--- src/rtl/inst_fetch_queue_pkg.sv ---
// Shared fetch/decode types: the {pc, inst} entry carried from fetch to decode.
package inst_fetch_queue_pkg;

   localparam int XLEN          = 32;
   localparam int DEFAULT_DEPTH = 4;

   typedef struct packed {
      logic [XLEN-1:0] pc;
      logic [XLEN-1:0] inst;
   } fetch_entry_t;

endpackage

--- src/rtl/inst_fetch_queue.sv ---
// In-order buffer between fetch and decode; absorbs decode stalls and drops
// everything on a pipeline flush. Full/empty come from the count alone.
module inst_fetch_queue
   import inst_fetch_queue_pkg::*;
#(
   parameter int DEPTH = DEFAULT_DEPTH,
   parameter int CNT_W = $clog2(DEPTH) + 1
) (
   input  logic             clock,
   input  logic             reset,
   input  logic [XLEN-1:0]  io_in_pc,
   input  logic [XLEN-1:0]  io_in_inst,
   input  logic             io_in_valid,
   output logic             io_in_ready,
   output logic [XLEN-1:0]  io_out_pc,
   output logic [XLEN-1:0]  io_out_inst,
   output logic             io_out_valid,
   input  logic             io_out_ready,
   input  logic             io_flush,
   output logic [CNT_W-1:0] io_count
);

   localparam int PTR_W = $clog2(DEPTH);

   fetch_entry_t     mem [DEPTH];
   logic [PTR_W-1:0] head;
   logic [PTR_W-1:0] tail;
   logic [CNT_W-1:0] count;
   logic             enq;
   logic             deq;
   fetch_entry_t     head_entry;

   // NOTE: every always_comb output gets a default first so no path leaves it unassigned (no latch).
   always_comb begin
      io_in_ready  = 1'b0;
      io_out_valid = 1'b0;
      io_in_ready  = (count != CNT_W'(DEPTH));
      io_out_valid = (count != '0);
   end

   // Handshakes in a flush cycle are visible on the ports but must not move state.
   assign enq = io_in_valid  && io_in_ready  && !io_flush;
   assign deq = io_out_valid && io_out_ready && !io_flush;

   assign head_entry  = mem[head];
   assign io_out_pc   = head_entry.pc;
   assign io_out_inst = head_entry.inst;
   assign io_count    = count;

   // NOTE: state is updated with non-blocking assignments so all registers see pre-edge values.
   always_ff @(posedge clock) begin
      if (reset) begin
         head  <= '0;
         tail  <= '0;
         count <= '0;
      end else if (io_flush) begin
         head  <= '0;
         tail  <= '0;
         count <= '0;
      end else begin
         if (enq) tail <= tail + PTR_W'(1);
         if (deq) head <= head + PTR_W'(1);
         case ({enq, deq})
            2'b10:   count <= count + CNT_W'(1);
            2'b01:   count <= count - CNT_W'(1);
            default: count <= count;
         endcase
      end
   end

   // NOTE: storage is reset so the head read is 0 after reset; flush leaves contents alone.
   always_ff @(posedge clock) begin
      if (reset) begin
         for (int i = 0; i < DEPTH; i++) mem[i] <= '0;
      end else if (enq) begin
         mem[tail] <= '{pc: io_in_pc, inst: io_in_inst};
      end
   end

endmodule

--- config.mk ---
export PLATFORM = ihp-sg13g2
export DESIGN_NAME = inst_fetch_queue
export DESIGN_NICKNAME = d
export VERILOG_FILES = /design/src/rtl/inst_fetch_queue_pkg.sv /design/src/rtl/inst_fetch_queue.sv
export SDC_FILE = /design/constraint.sdc
export NUM_CORES = 1
export LEC_CHECK = 0
export BUFFER_PORTS_ARGS = -buffer_cell sg13g2_buf_4
export CORE_MARGIN = 22
export CORE_UTILIZATION = 54
export CTS_CLUSTER_DIAMETER = 80
export DETAILED_ROUTE_END_ITERATION = 8
export PLACE_DENSITY = 0.79
export RECOVER_POWER = 25
export SLEW_MARGIN = 40
export SYNTH_ARGS = -nofsm -noshare
export SYNTH_HDL_FRONTEND = slang
export SYNTH_SLANG_ARGS = --single-unit
--- constraint.sdc ---
create_clock -name clock -period 1 [get_ports clock]
set_clock_uncertainty 0.05 [all_clocks]
set_input_delay 0.15 -clock clock [delete_from_list [all_inputs] [get_ports clock]]
set_output_delay 0.15 -clock clock [all_outputs]
set_load 0.02 [all_outputs]
==> results.yml, run 1 <==
floorplanning:
  tap_cells: 0
  floorplan.rows: 56
  dieArea_sq_um: 66700
  coreArea_sq_um: 45300
  fp.dieH_microns: 258
  initial_core_util: 0.547
  ioPinCount: 138
  die_w_microns: 258
route:
  drc: 0
  antenna_left: 0
  num_vias: 10136
  wl_microns: 52900
  first_iter_violations: 497
  route.detailed.wl_per_inst_microns: 30.0
  drtPass1Iterations: 4
  vias_per_cell: 5.76
global_route:
  antenna_found_initial: 0
  grt-ovfl-total: 0
  grt_pass1_vias: 10785
  grt_pass1_wl_microns: 79500
  grt_max_degree: 9
  track_usage: 0.102
min_path:
  worstHoldPathType: "in -> reg"
  hold_depth: 4
cells_and_area:
  nFillCells: 1533
  drive_above_1_share: 0.202
  antenna_cells: 0
  nets: 1822
  area_growth_pct: 42.9
  multi_input_area_sq_um: 10500
  seq_area_sq_um: 13000
power:
  cellLeakagePower_nw: 1010
  ir_drop_uv: 10400
  p_clk_frac: 0.370
  power_density_nw_per_um2: 745
  p_int_mw: 22.2
  p_comb_frac: 0.074
  power_switching_share: 0.158
  p_sw_mw: 4.17
  p_seq_frac: 0.556
  total_power_mw: 26.4
timing:
  fin_crit_ns: 1.36
  fmaxAchievable_mhz: 733
  drv_fanout: 0
  tightest_slew_ns: 0.220
  maxSlewHeadroom: 0.912
  setup_viol: 330
  drv_slew: 0
  setup_slack_ns: -0.365
  hold_viol_final: 0
  rsz0062_at_grt: "true"
  fin_crit_sh: 1.36
  worst_hold_slack_ns: 0.127
flow_run:
  max-cap-violations: 0
yosys:
  ys_seq_area_frac: 0.524
  synth-compound-area-share: 0.0494
  ys_seq_elements: 265
  netlist_area_sq_um: 24800
  synth-xor-area-share: 0.00293
  muxShareOfSynthArea: 0.241
  yosysWarningCount: 1
  syn_avg_cell_area_sq_um: 22.1
  syn_inst: 1120
  synth_comb_area_leader: "multiplexers"
  synth-simple-area-share: 0.128
  synth_cell_types: 27
setup_path:
  worstSetupPathType: "reg -> reg"
  cp.required_ns: 1.12
  cp.arrival_ns: 1.49
  worstPathMaxFanout: 7
  worstSetupStartpointType: "flip-flop"
  reg2reg_depth: 9
  worstSetupEndpointType: "flip-flop"
clock_network:
  cts_root_buf: "buf_8"
  clock_path_buffers: 3
  cts_inserted_buffers: 43
  insertion_delay_ns: 0.30
  clkSinkCount: 265
  cts_tree: "done"
  clk_pin_slew_worst_paths_ns: 0.03
  h-tree-depth: 3
placed_design:
  portBuffers: 137
  detailed_place_hpwl_microns: 37200
  place_congestion: 0.515
  place_ws_ns: -0.278
run_status:
  violations: "negative setup slack"
  status: "complete, but fails checks"
-- timing repair --
item | CTS | global route
hold endpoints to repair | 184 | 0
endpoints found under the setup margin | 327 | 331
cloned | 0 | 0
setup buffers | 27 | 10
pin swaps | 91 | 71
resized for setup | 171 | 43
hold buffers | 64 | 0
-- cell usage in the layout, fill, tap and decap left out, drive strengths merged --
| cell | instances |
|---|---|
| a21o | 2 |
| a21oi | 66 |
| and2 | 1 |
| buf | 414 |
| dfrbpq | 265 |
| dlygate4sd3 | 64 |
| inv | 4 |
| mux2 | 195 |
| mux4 | 64 |
| nand2 | 5 |
| nand2b | 3 |
| nand3 | 65 |
| nand3b | 2 |
| nor2 | 8 |
| nor2b | 258 |
| nor3 | 3 |
| nor4 | 1 |
| o21ai | 66 |
| or2 | 1 |
| or3 | 2 |
| or4 | 1 |
| tiehi | 265 |
| xnor2 | 1 |
| xor2 | 4 |
-- through the flow --
| stage | util | TNS [ns] | instance area (sq um) | instances |
|---|---|---|---|---|
| floorplan | - | -29.32 | 26800 | 1384 |
| global placement | 0.657 | -38.74 | 29800 | 1615 |
| detailed placement | 0.657 | -48.93 | 29800 | 1615 |
| CTS | 0.773 | -65.08 | 35000 | 1757 |
| global route | 0.781 | -97.71 | 35400 | 1760 |
| finish | 0.781 | -84.83 | 35400 | 1760 |
-- power by group through the flow --
stage / Clock, mW / Combinational (mW) / Sequential [mW]
6_report: 9.75 / 1.96 / 14.7
5_1_grt: 10.2 / 2.09 / 14.7
4_1_cts: 9.80 / 1.88 / 14.7
3_5_place_dp: 0 / 1.54 / 14.8
3_3_place_gp: 0 / 1.51 / 14.8
2_1_floorplan: 0 / 0.927 / 14.8
-- synth_stat cells --
library cell,number,share of area
buf_4,6,0.0035
or3_1,2,0.0010
mux4_1,64,0.098
xnor2_1,1,0.00059
inv_1,1,0.00022
buf_16,6,0.011
buf_1,57,0.017
nor4_1,1,0.00044
nand3b_1,2,0.0010
mux2_1,195,0.14
nor2b_1,258,0.094
buf_2,20,0.0073
xor2_1,4,0.0023
nor2_1,8,0.0023
nand3_1,65,0.024
or2_1,1,0.00037
nor3_1,3,0.0011
buf_8,16,0.015
a21oi_1,66,0.024
o21ai_1,66,0.024
a21o_1,2,0.0010
tiehi,1,0.00029
and2_1,1,0.00037
or4_1,1,0.00059
dfrbpq_1,265,0.52
nand2_1,5,0.0015
nand2b_1,3,0.0011
-- flip-flops by register name, summed over array words and instances (netlist names), named ones only --
| signal | cells |
|---|---|
| mem | 256 |
| io_count | 3 |
| head | 2 |
| tail | 2 |
-- cell type report --
| type | instances | share of cell area |
|---|---|---|
| Multi-Input combinational cell | 748 | 0.297 |
| Sequential cell | 265 | 0.367 |
| Clock inverter | 3 | 0.000666 |
| Clock buffer | 49 | 0.0573 |
| Timing Repair Buffer | 429 | 0.224 |
| Tie cell | 265 | 0.0543 |
| Inverter | 1 | 0.000154 |
-- cells by family after synthesis --
kind of cell | Yosys count
AO/OA/AOI/OAI | 134
AND/OR/NAND/NOR | 350
flip-flops | 265
XOR/XNOR | 5
multiplexers | 259
other | 1
buffers and inverters | 106
-- layer usage --
| metal | vias to the layer above | global-route usage | routed length [microns] |
|---|---|---|---|
| Metal1 | 5246 | - | - |
| Metal2 | 4686 | 0.276 | 30800 |
| Metal3 | 197 | 0.147 | 21000 |
| Metal4 | 7 | 0.000926 | 999 |
| Metal5 | - | 0 | 40 |
-- critical path: stages, from the launching register on --
cell	delay, ns
dfrbpq_2	0.20
nand2b_1	0.12
o21ai_1	0.21
buf_1	0.13
buf_2	0.08
nor3_2	0.03
buf_2	0.10
buf_16	0.09
buf_16	0.08
mux2_1	0.14
-- path summary, 6_finish.rpt --
check / from / end / slack (ns)
min reg2reg: mem[3][16] / mem[3][16] / 0.26
max: io_count[0] / mem[2][18] / -0.36
max reg2reg: io_count[0] / mem[2][18] / -0.36
min: io_out_ready / head[1] / 0.13
Power figures use the tool's default switching activity.
==> inputs of run 2 (changes only) <==
- ABC_AREA: unset -> 1
- CORE_UTILIZATION: 54 -> 53
- PLACE_DENSITY: 0.79 -> 0.78
==> run 2 against run 1 <==
Clock-buffer cell count rose by 1. Die area fell by 4.7%. Utilization up 9.3 points. Final cell count rose by 21%. Power rose by 0.97%. The run still ends with negative setup slack unresolved. Wire length up 39%. Critical path depth fell by 4. Synthesized cell count up 30%. Largest cell class unchanged. Register-to-register slack lost 0.08 ns.
==> results.yml, run 2 <==
timing:
  setup_viol: 331
  rsz0062_at_grt: "true"
  drv_slew: 0
  drv_fanout: 0
  hold_viol_final: 0
  setup_slack_ns: -0.468
  tns_ns: -108.30
  maxSlewHeadroom: 0.907
  fmaxAchievable_mhz: 681
  fin_crit_sh: 1.47
  tightest_slew_ns: 0.234
  fin_crit_ns: 1.47
global_route:
  grt_pass1_wl_microns: 88700
  grt-ovfl-total: 0
  track_usage: 0.118
  grt_pass1_vias: 12261
  grt_max_degree: 9
  antenna_found_initial: 0
placed_design:
  place_congestion: 0.543
  place_ws_ns: -0.544
  portBuffers: 137
  detailed_place_hpwl_microns: 38600
cells_and_area:
  final_cell_mix: "tiehi (265), dfrbpq_1 (260), o21ai_1 (259), nand2_1 (210), nand2_2 (191)"
  final_common_cell: "tiehi"
  drive_above_1_share: 0.365
  area_growth_pct: 61.7
  nets: 2192
  antenna_cells: 0
  largest_reg_flops: 256
  regMostFlops: "mem"
power:
  power_density_nw_per_um2: 718
  ir_drop_uv: 19200
  cellLeakagePower_nw: 811
  total_power_mw: 26.6
route:
  drc: 0
  num_vias: 13955
  route.detailed.wl_per_inst_microns: 34.5
  wl_microns: 73500
  vias_per_cell: 6.55
  first_iter_violations: 1383
  antenna_left: 0
  drtPass1Iterations: 5
yosys:
  synth.most_common_cell: "nand2_1"
  netlist_area_sq_um: 22900
  synth.top_cell.area_share: 0.566
  ys_seq_elements: 265
  yosys.area.top_type: "dfrbpq_1"
  synth_cell_types: 23
  syn_avg_cell_area_sq_um: 15.7
  ys_top_cells_by_count: "nand2_1 (399), dfrbpq_1 (265), o21ai_1 (259)"
  syn_inst: 1461
  synth_ff_type: "dfrbpq_1"
  synthTopCellsByArea: "dfrbpq_1 (57%), nand2_1 (13%), o21ai_1 (10%), a21oi_1 (5.2%), inv_1 (3.4%)"
  ys_seq_area_frac: 0.566
  yosysWarningCount: 1
setup_path:
  cpMaxStageDelayCell: "dfrbpq_2"
  worstSetupPathType: "reg -> out"
  worstSetupStartpointType: "flip-flop"
  worstPathMaxFanout: 5
  worstSetupEndpointType: "primary output"
  path_delay_family: "buffers and inverters"
  cp_slowest_stage_delay_ns: 0.25
  path_buf_inv: 3
  cp.required_ns: 0.80
  reg2reg_slack_ns: -0.44
  crit_chain: "buf_8, buf_2, a21oi_1, a22oi_1, buf_4"
  cp.arrival_ns: 1.27
clock_network:
  insertion_delay_ns: 0.31
  clock_path_buffers: 3
  cts_inserted_buffers: 43
  h-tree-depth: 3
  cts_tree: "done"
  clk_pin_slew_worst_paths_ns: 0.03
  cts_root_buf: "buf_8"
  clkSinkCount: 265
min_path:
  worstHoldPathType: "in -> reg"
floorplanning:
  die_w_microns: 252
  dieArea_sq_um: 63500
  fp.dieH_microns: 252
  tap_cells: 0
  ioPinCount: 138
  coreArea_sq_um: 42400
  floorplan.rows: 54
  initial_core_util: 0.541
run_status:
  status: "complete, but fails checks"
  violations: "negative setup slack"
flow_run:
  max-cap-violations: 0
## run 2: area by class of cell
class	instances	area, sq um
clock buffer	50	2070
clock inverter	1	5.44
fill	1039	5340
inverter	145	902
multi-input combinational	945	9120
sequential	265	13000
tie	265	1920
timing repair buffer	458	10100
## run 2: final timing paths
kind,startpoint,endpoint,cells past startpoint
min reg2reg,mem[0][55],mem[0][55],2
max,flip-flop,io_out_pc[31],5
min,io_in_pc[13],mem[2][45],3
max reg2reg,io_count[0],mem[0][58],11
## run 2: worst min-delay path, cell delays in order
cell	delay (ns)
buf_4	0.06
inv_1	0.06
o21ai_1	0.07
## run 2: timing repair
| item | CTS | global route |
|---|---|---|
| gates resized for setup | 286 | 400 |
| endpoints found under the hold margin | 14 | 11 |
| hold buffers | 12 | 9 |
| setup endpoints to repair | 329 | 334 |
| setup buffers | 55 | 39 |
| pin swaps | 67 | 106 |
## run 2: cells by family (layout without fill, tap and decap cells)
kind of cell,after synthesis,after routing,synth area share
AOI/OAI and AO/OA,458,458,0.187
xor gates and xnor gates,1,1,0.000633
buffers and inverters,250,654,0.0899
DFF,265,265,0.566
other,1,265,0.000316
and+or+nand+nor,486,486,0.156
## run 2: through the flow
stage	instances	util	instance area, sq um	hold slack, ns
CTS	2091	0.795	33700	0.000108
detailed placement	1986	0.679	28800	0.231
global route	2129	0.874	37100	-0.00681
floorplan	1725	-	25000	0.217
finish	2129	0.874	37100	0.0191
global placement	1982	0.678	28800	0.225
## run 2: report_power, final
group	total (mW)	internal (mW)	switching, mW
clock	10.1	6.60	3.47
sequential	14.7	14.6	0.0973
combinational	1.90	0.986	0.909
## run 2: per-layer routing
layer | vias to the layer above | part of all wire | wire length [microns] | GRT usage
Metal1 | 6063 | - | - | -
Metal2 | 6742 | 0.52 | 38300 | 0.320
Metal3 | 1122 | 0.36 | 26400 | 0.165
Metal4 | 28 | 0.12 | 8640 | 0.00497
Metal5 | - | 0.0023 | 171 | 0
==> inputs of run 3 (changes only) <==
- CORE_UTILIZATION: 53 -> 55
- SLEW_MARGIN: 40 -> unset
- clock period: 1 -> 1.65 ns (I/O delays scaled with it)
==> run 3 against run 2 <==
Utilization shrank 15 points. Via count decreased by 21%. Final area down 20%. Critical path depth up 2. The run now ends clean. Non-clock buffer count shrank 136. Wire length is 35% lower. Clock-buffer cell count did not move.
==> results.yml, run 3 (synthesis gave the netlist of run 2 again) <==
placed_design:
  place_inst: 1937
  portBuffers: 137
  place_congestion: 0.519
  detailed_place_hpwl_microns: 36600
floorplanning:
  tap_cells: 0
  dieArea_sq_um: 61600
  floorplan.rows: 53
  initial_core_util: 0.561
  die_w_microns: 248
  fp.dieH_microns: 248
  coreArea_sq_um: 40900
  ioPinCount: 138
setup_path:
  worstSetupStartpointType: "flip-flop"
  worstSetupPathType: "reg -> out"
  cp.arrival_ns: 1.27
  cp.required_ns: 1.35
  worstSetupEndpointType: "primary output"
  worstPathMaxFanout: 8
global_route:
  antenna_found_initial: 0
  track_usage: 0.101
  grt_pass1_vias: 11237
  grt-ovfl-total: 0
  grt_pass1_wl_microns: 74600
  grt_max_degree: 9
cells_and_area:
  nets: 2056
  final_cell_mix: "nand2_1 (399), tiehi (265), dfrbpq_1 (263), o21ai_1 (259), buf_4 (161)"
  regMostFlops: "mem"
  area_growth_pct: 28.6
  largest_reg_flops: 256
  final_common_cell: "nand2_1"
  fin_cells: 1993
  antenna_cells: 0
  drive_above_1_share: 0.138
route:
  vias_per_cell: 5.52
  drc: 0
  first_iter_violations: 636
  drtPass1Iterations: 5
  num_vias: 11011
  antenna_left: 0
  route.detailed.wl_per_inst_microns: 23.9
  wl_microns: 47700
timing:
  worst_hold_slack_ns: 0.111
  drv_fanout: 0
  drv_slew: 0
  hold_viol_final: 0
  tns_ns: 0
  tightest_slew_ns: 0.291
  fmaxAchievable_mhz: 637
  maxSlewHeadroom: 0.884
  rsz0062_at_grt: "true"
  setup_viol: 0
  fin_crit_ns: 1.57
  fin_crit_sh: 0.951
power:
  power_switching_share: 0.152
  ir_drop_uv: 10500
  power_density_nw_per_um2: 521
  p_seq_frac: 0.577
  total_power_mw: 15.4
  p_sw_mw: 2.34
  p_int_mw: 13.0
  p_comb_frac: 0.036
  p_clk_frac: 0.387
  cellLeakagePower_nw: 899
clock_network:
  clock_path_buffers: 3
  insertion_delay_ns: 0.30
  clk_pin_slew_worst_paths_ns: 0.02
  cts_root_buf: "buf_8"
  cts_tree: "done"
  clkSinkCount: 265
  h-tree-depth: 3
  cts_inserted_buffers: 43
run_status:
  status: "finished clean"
flow_run:
  max-cap-violations: 0
min_path:
  worstHoldPathType: "in -> reg"
-- run 3: cell types whose count changed in the layout (fill, tap and decap cells not counted), moves of 41 or more --
cell | before | now
nand2_1 | 210 | 399
nand2_2 | 191 | 2
buf_16 | 138 | 41
buf_8 | 117 | 24
a21oi_1 | 65 | 132
a21oi_2 | 69 | 2
buf_1 | 60 | 113
nor2_1 | 29 | 70
nor2_2 | 44 | 3
-- run 3: final cells by class --
cell class | instances | area (sq um)
clock buffer | 50 | 2070
clock inverter | 1 | 5.44
fill | 1919 | 11400
inverter | 145 | 804
multi-input combinational | 945 | 7890
sequential | 265 | 13000
tie | 265 | 1920
timing repair buffer | 322 | 3810
-- run 3: power by group through the flow --
stage,sequential (mW),combinational (mW),clock (mW)
2_1_floorplan,8.93,0.347,0
3_3_place_gp,8.94,0.534,0
3_5_place_dp,8.94,0.543,0
4_1_cts,8.87,0.549,5.98
5_1_grt,8.88,0.624,6.20
6_report,8.87,0.559,5.95
-- run 3: routing by layer --
layer	track usage	wire length, microns
Metal4	0.000356	1470
Metal5	0	43
Metal2	0.250	24900
Metal3	0.164	21300
-- run 3: worst paths after layout --
| check | depth (start not counted) | end | slack [ns] | startpoint |
|---|---|---|---|---|
| hold reg to reg | 2 | mem[3][16] | 0.24 | mem[3][16] |
| setup reg to reg | 8 | mem[1][28] | 0.11 | io_count[0] |
| hold / removal | 3 | mem[2][29] | 0.11 | io_in_inst[29] |
| setup / recovery | 7 | io_out_inst[5] | 0.08 | flip-flop |
-- run 3: through the flow --
stage / setup WS, ns / utilization / cell area, sq um
3_3_place_gp: 0.0470 / 0.666 / 27200
4_1_cts: 0.00147 / 0.718 / 29400
5_1_grt: -0.0192 / 0.722 / 29500
3_5_place_dp: 0.0465 / 0.666 / 27200
2_1_floorplan: 0.479 / - / 24900
6_report: 0.0803 / 0.722 / 29500
-- run 3: critical path: stages (launching register included) --
cell and delay, ns:
dfrbpq_2 0.25, inv_4 0.06, buf_8 0.09, buf_4 0.11, buf_2 0.09, nand2_1 0.07
a22oi_1 0.15, buf_4 0.15
-- run 3: repair_timing --
action / 4_1_cts / 5_1_grt
setup buffers: 0 / 5
gates cloned: 0 / 0
setup endpoints to repair: 63 / 98
hold buffers: 0 / 0
pin swaps: 0 / 6
resized for setup: 27 / 39
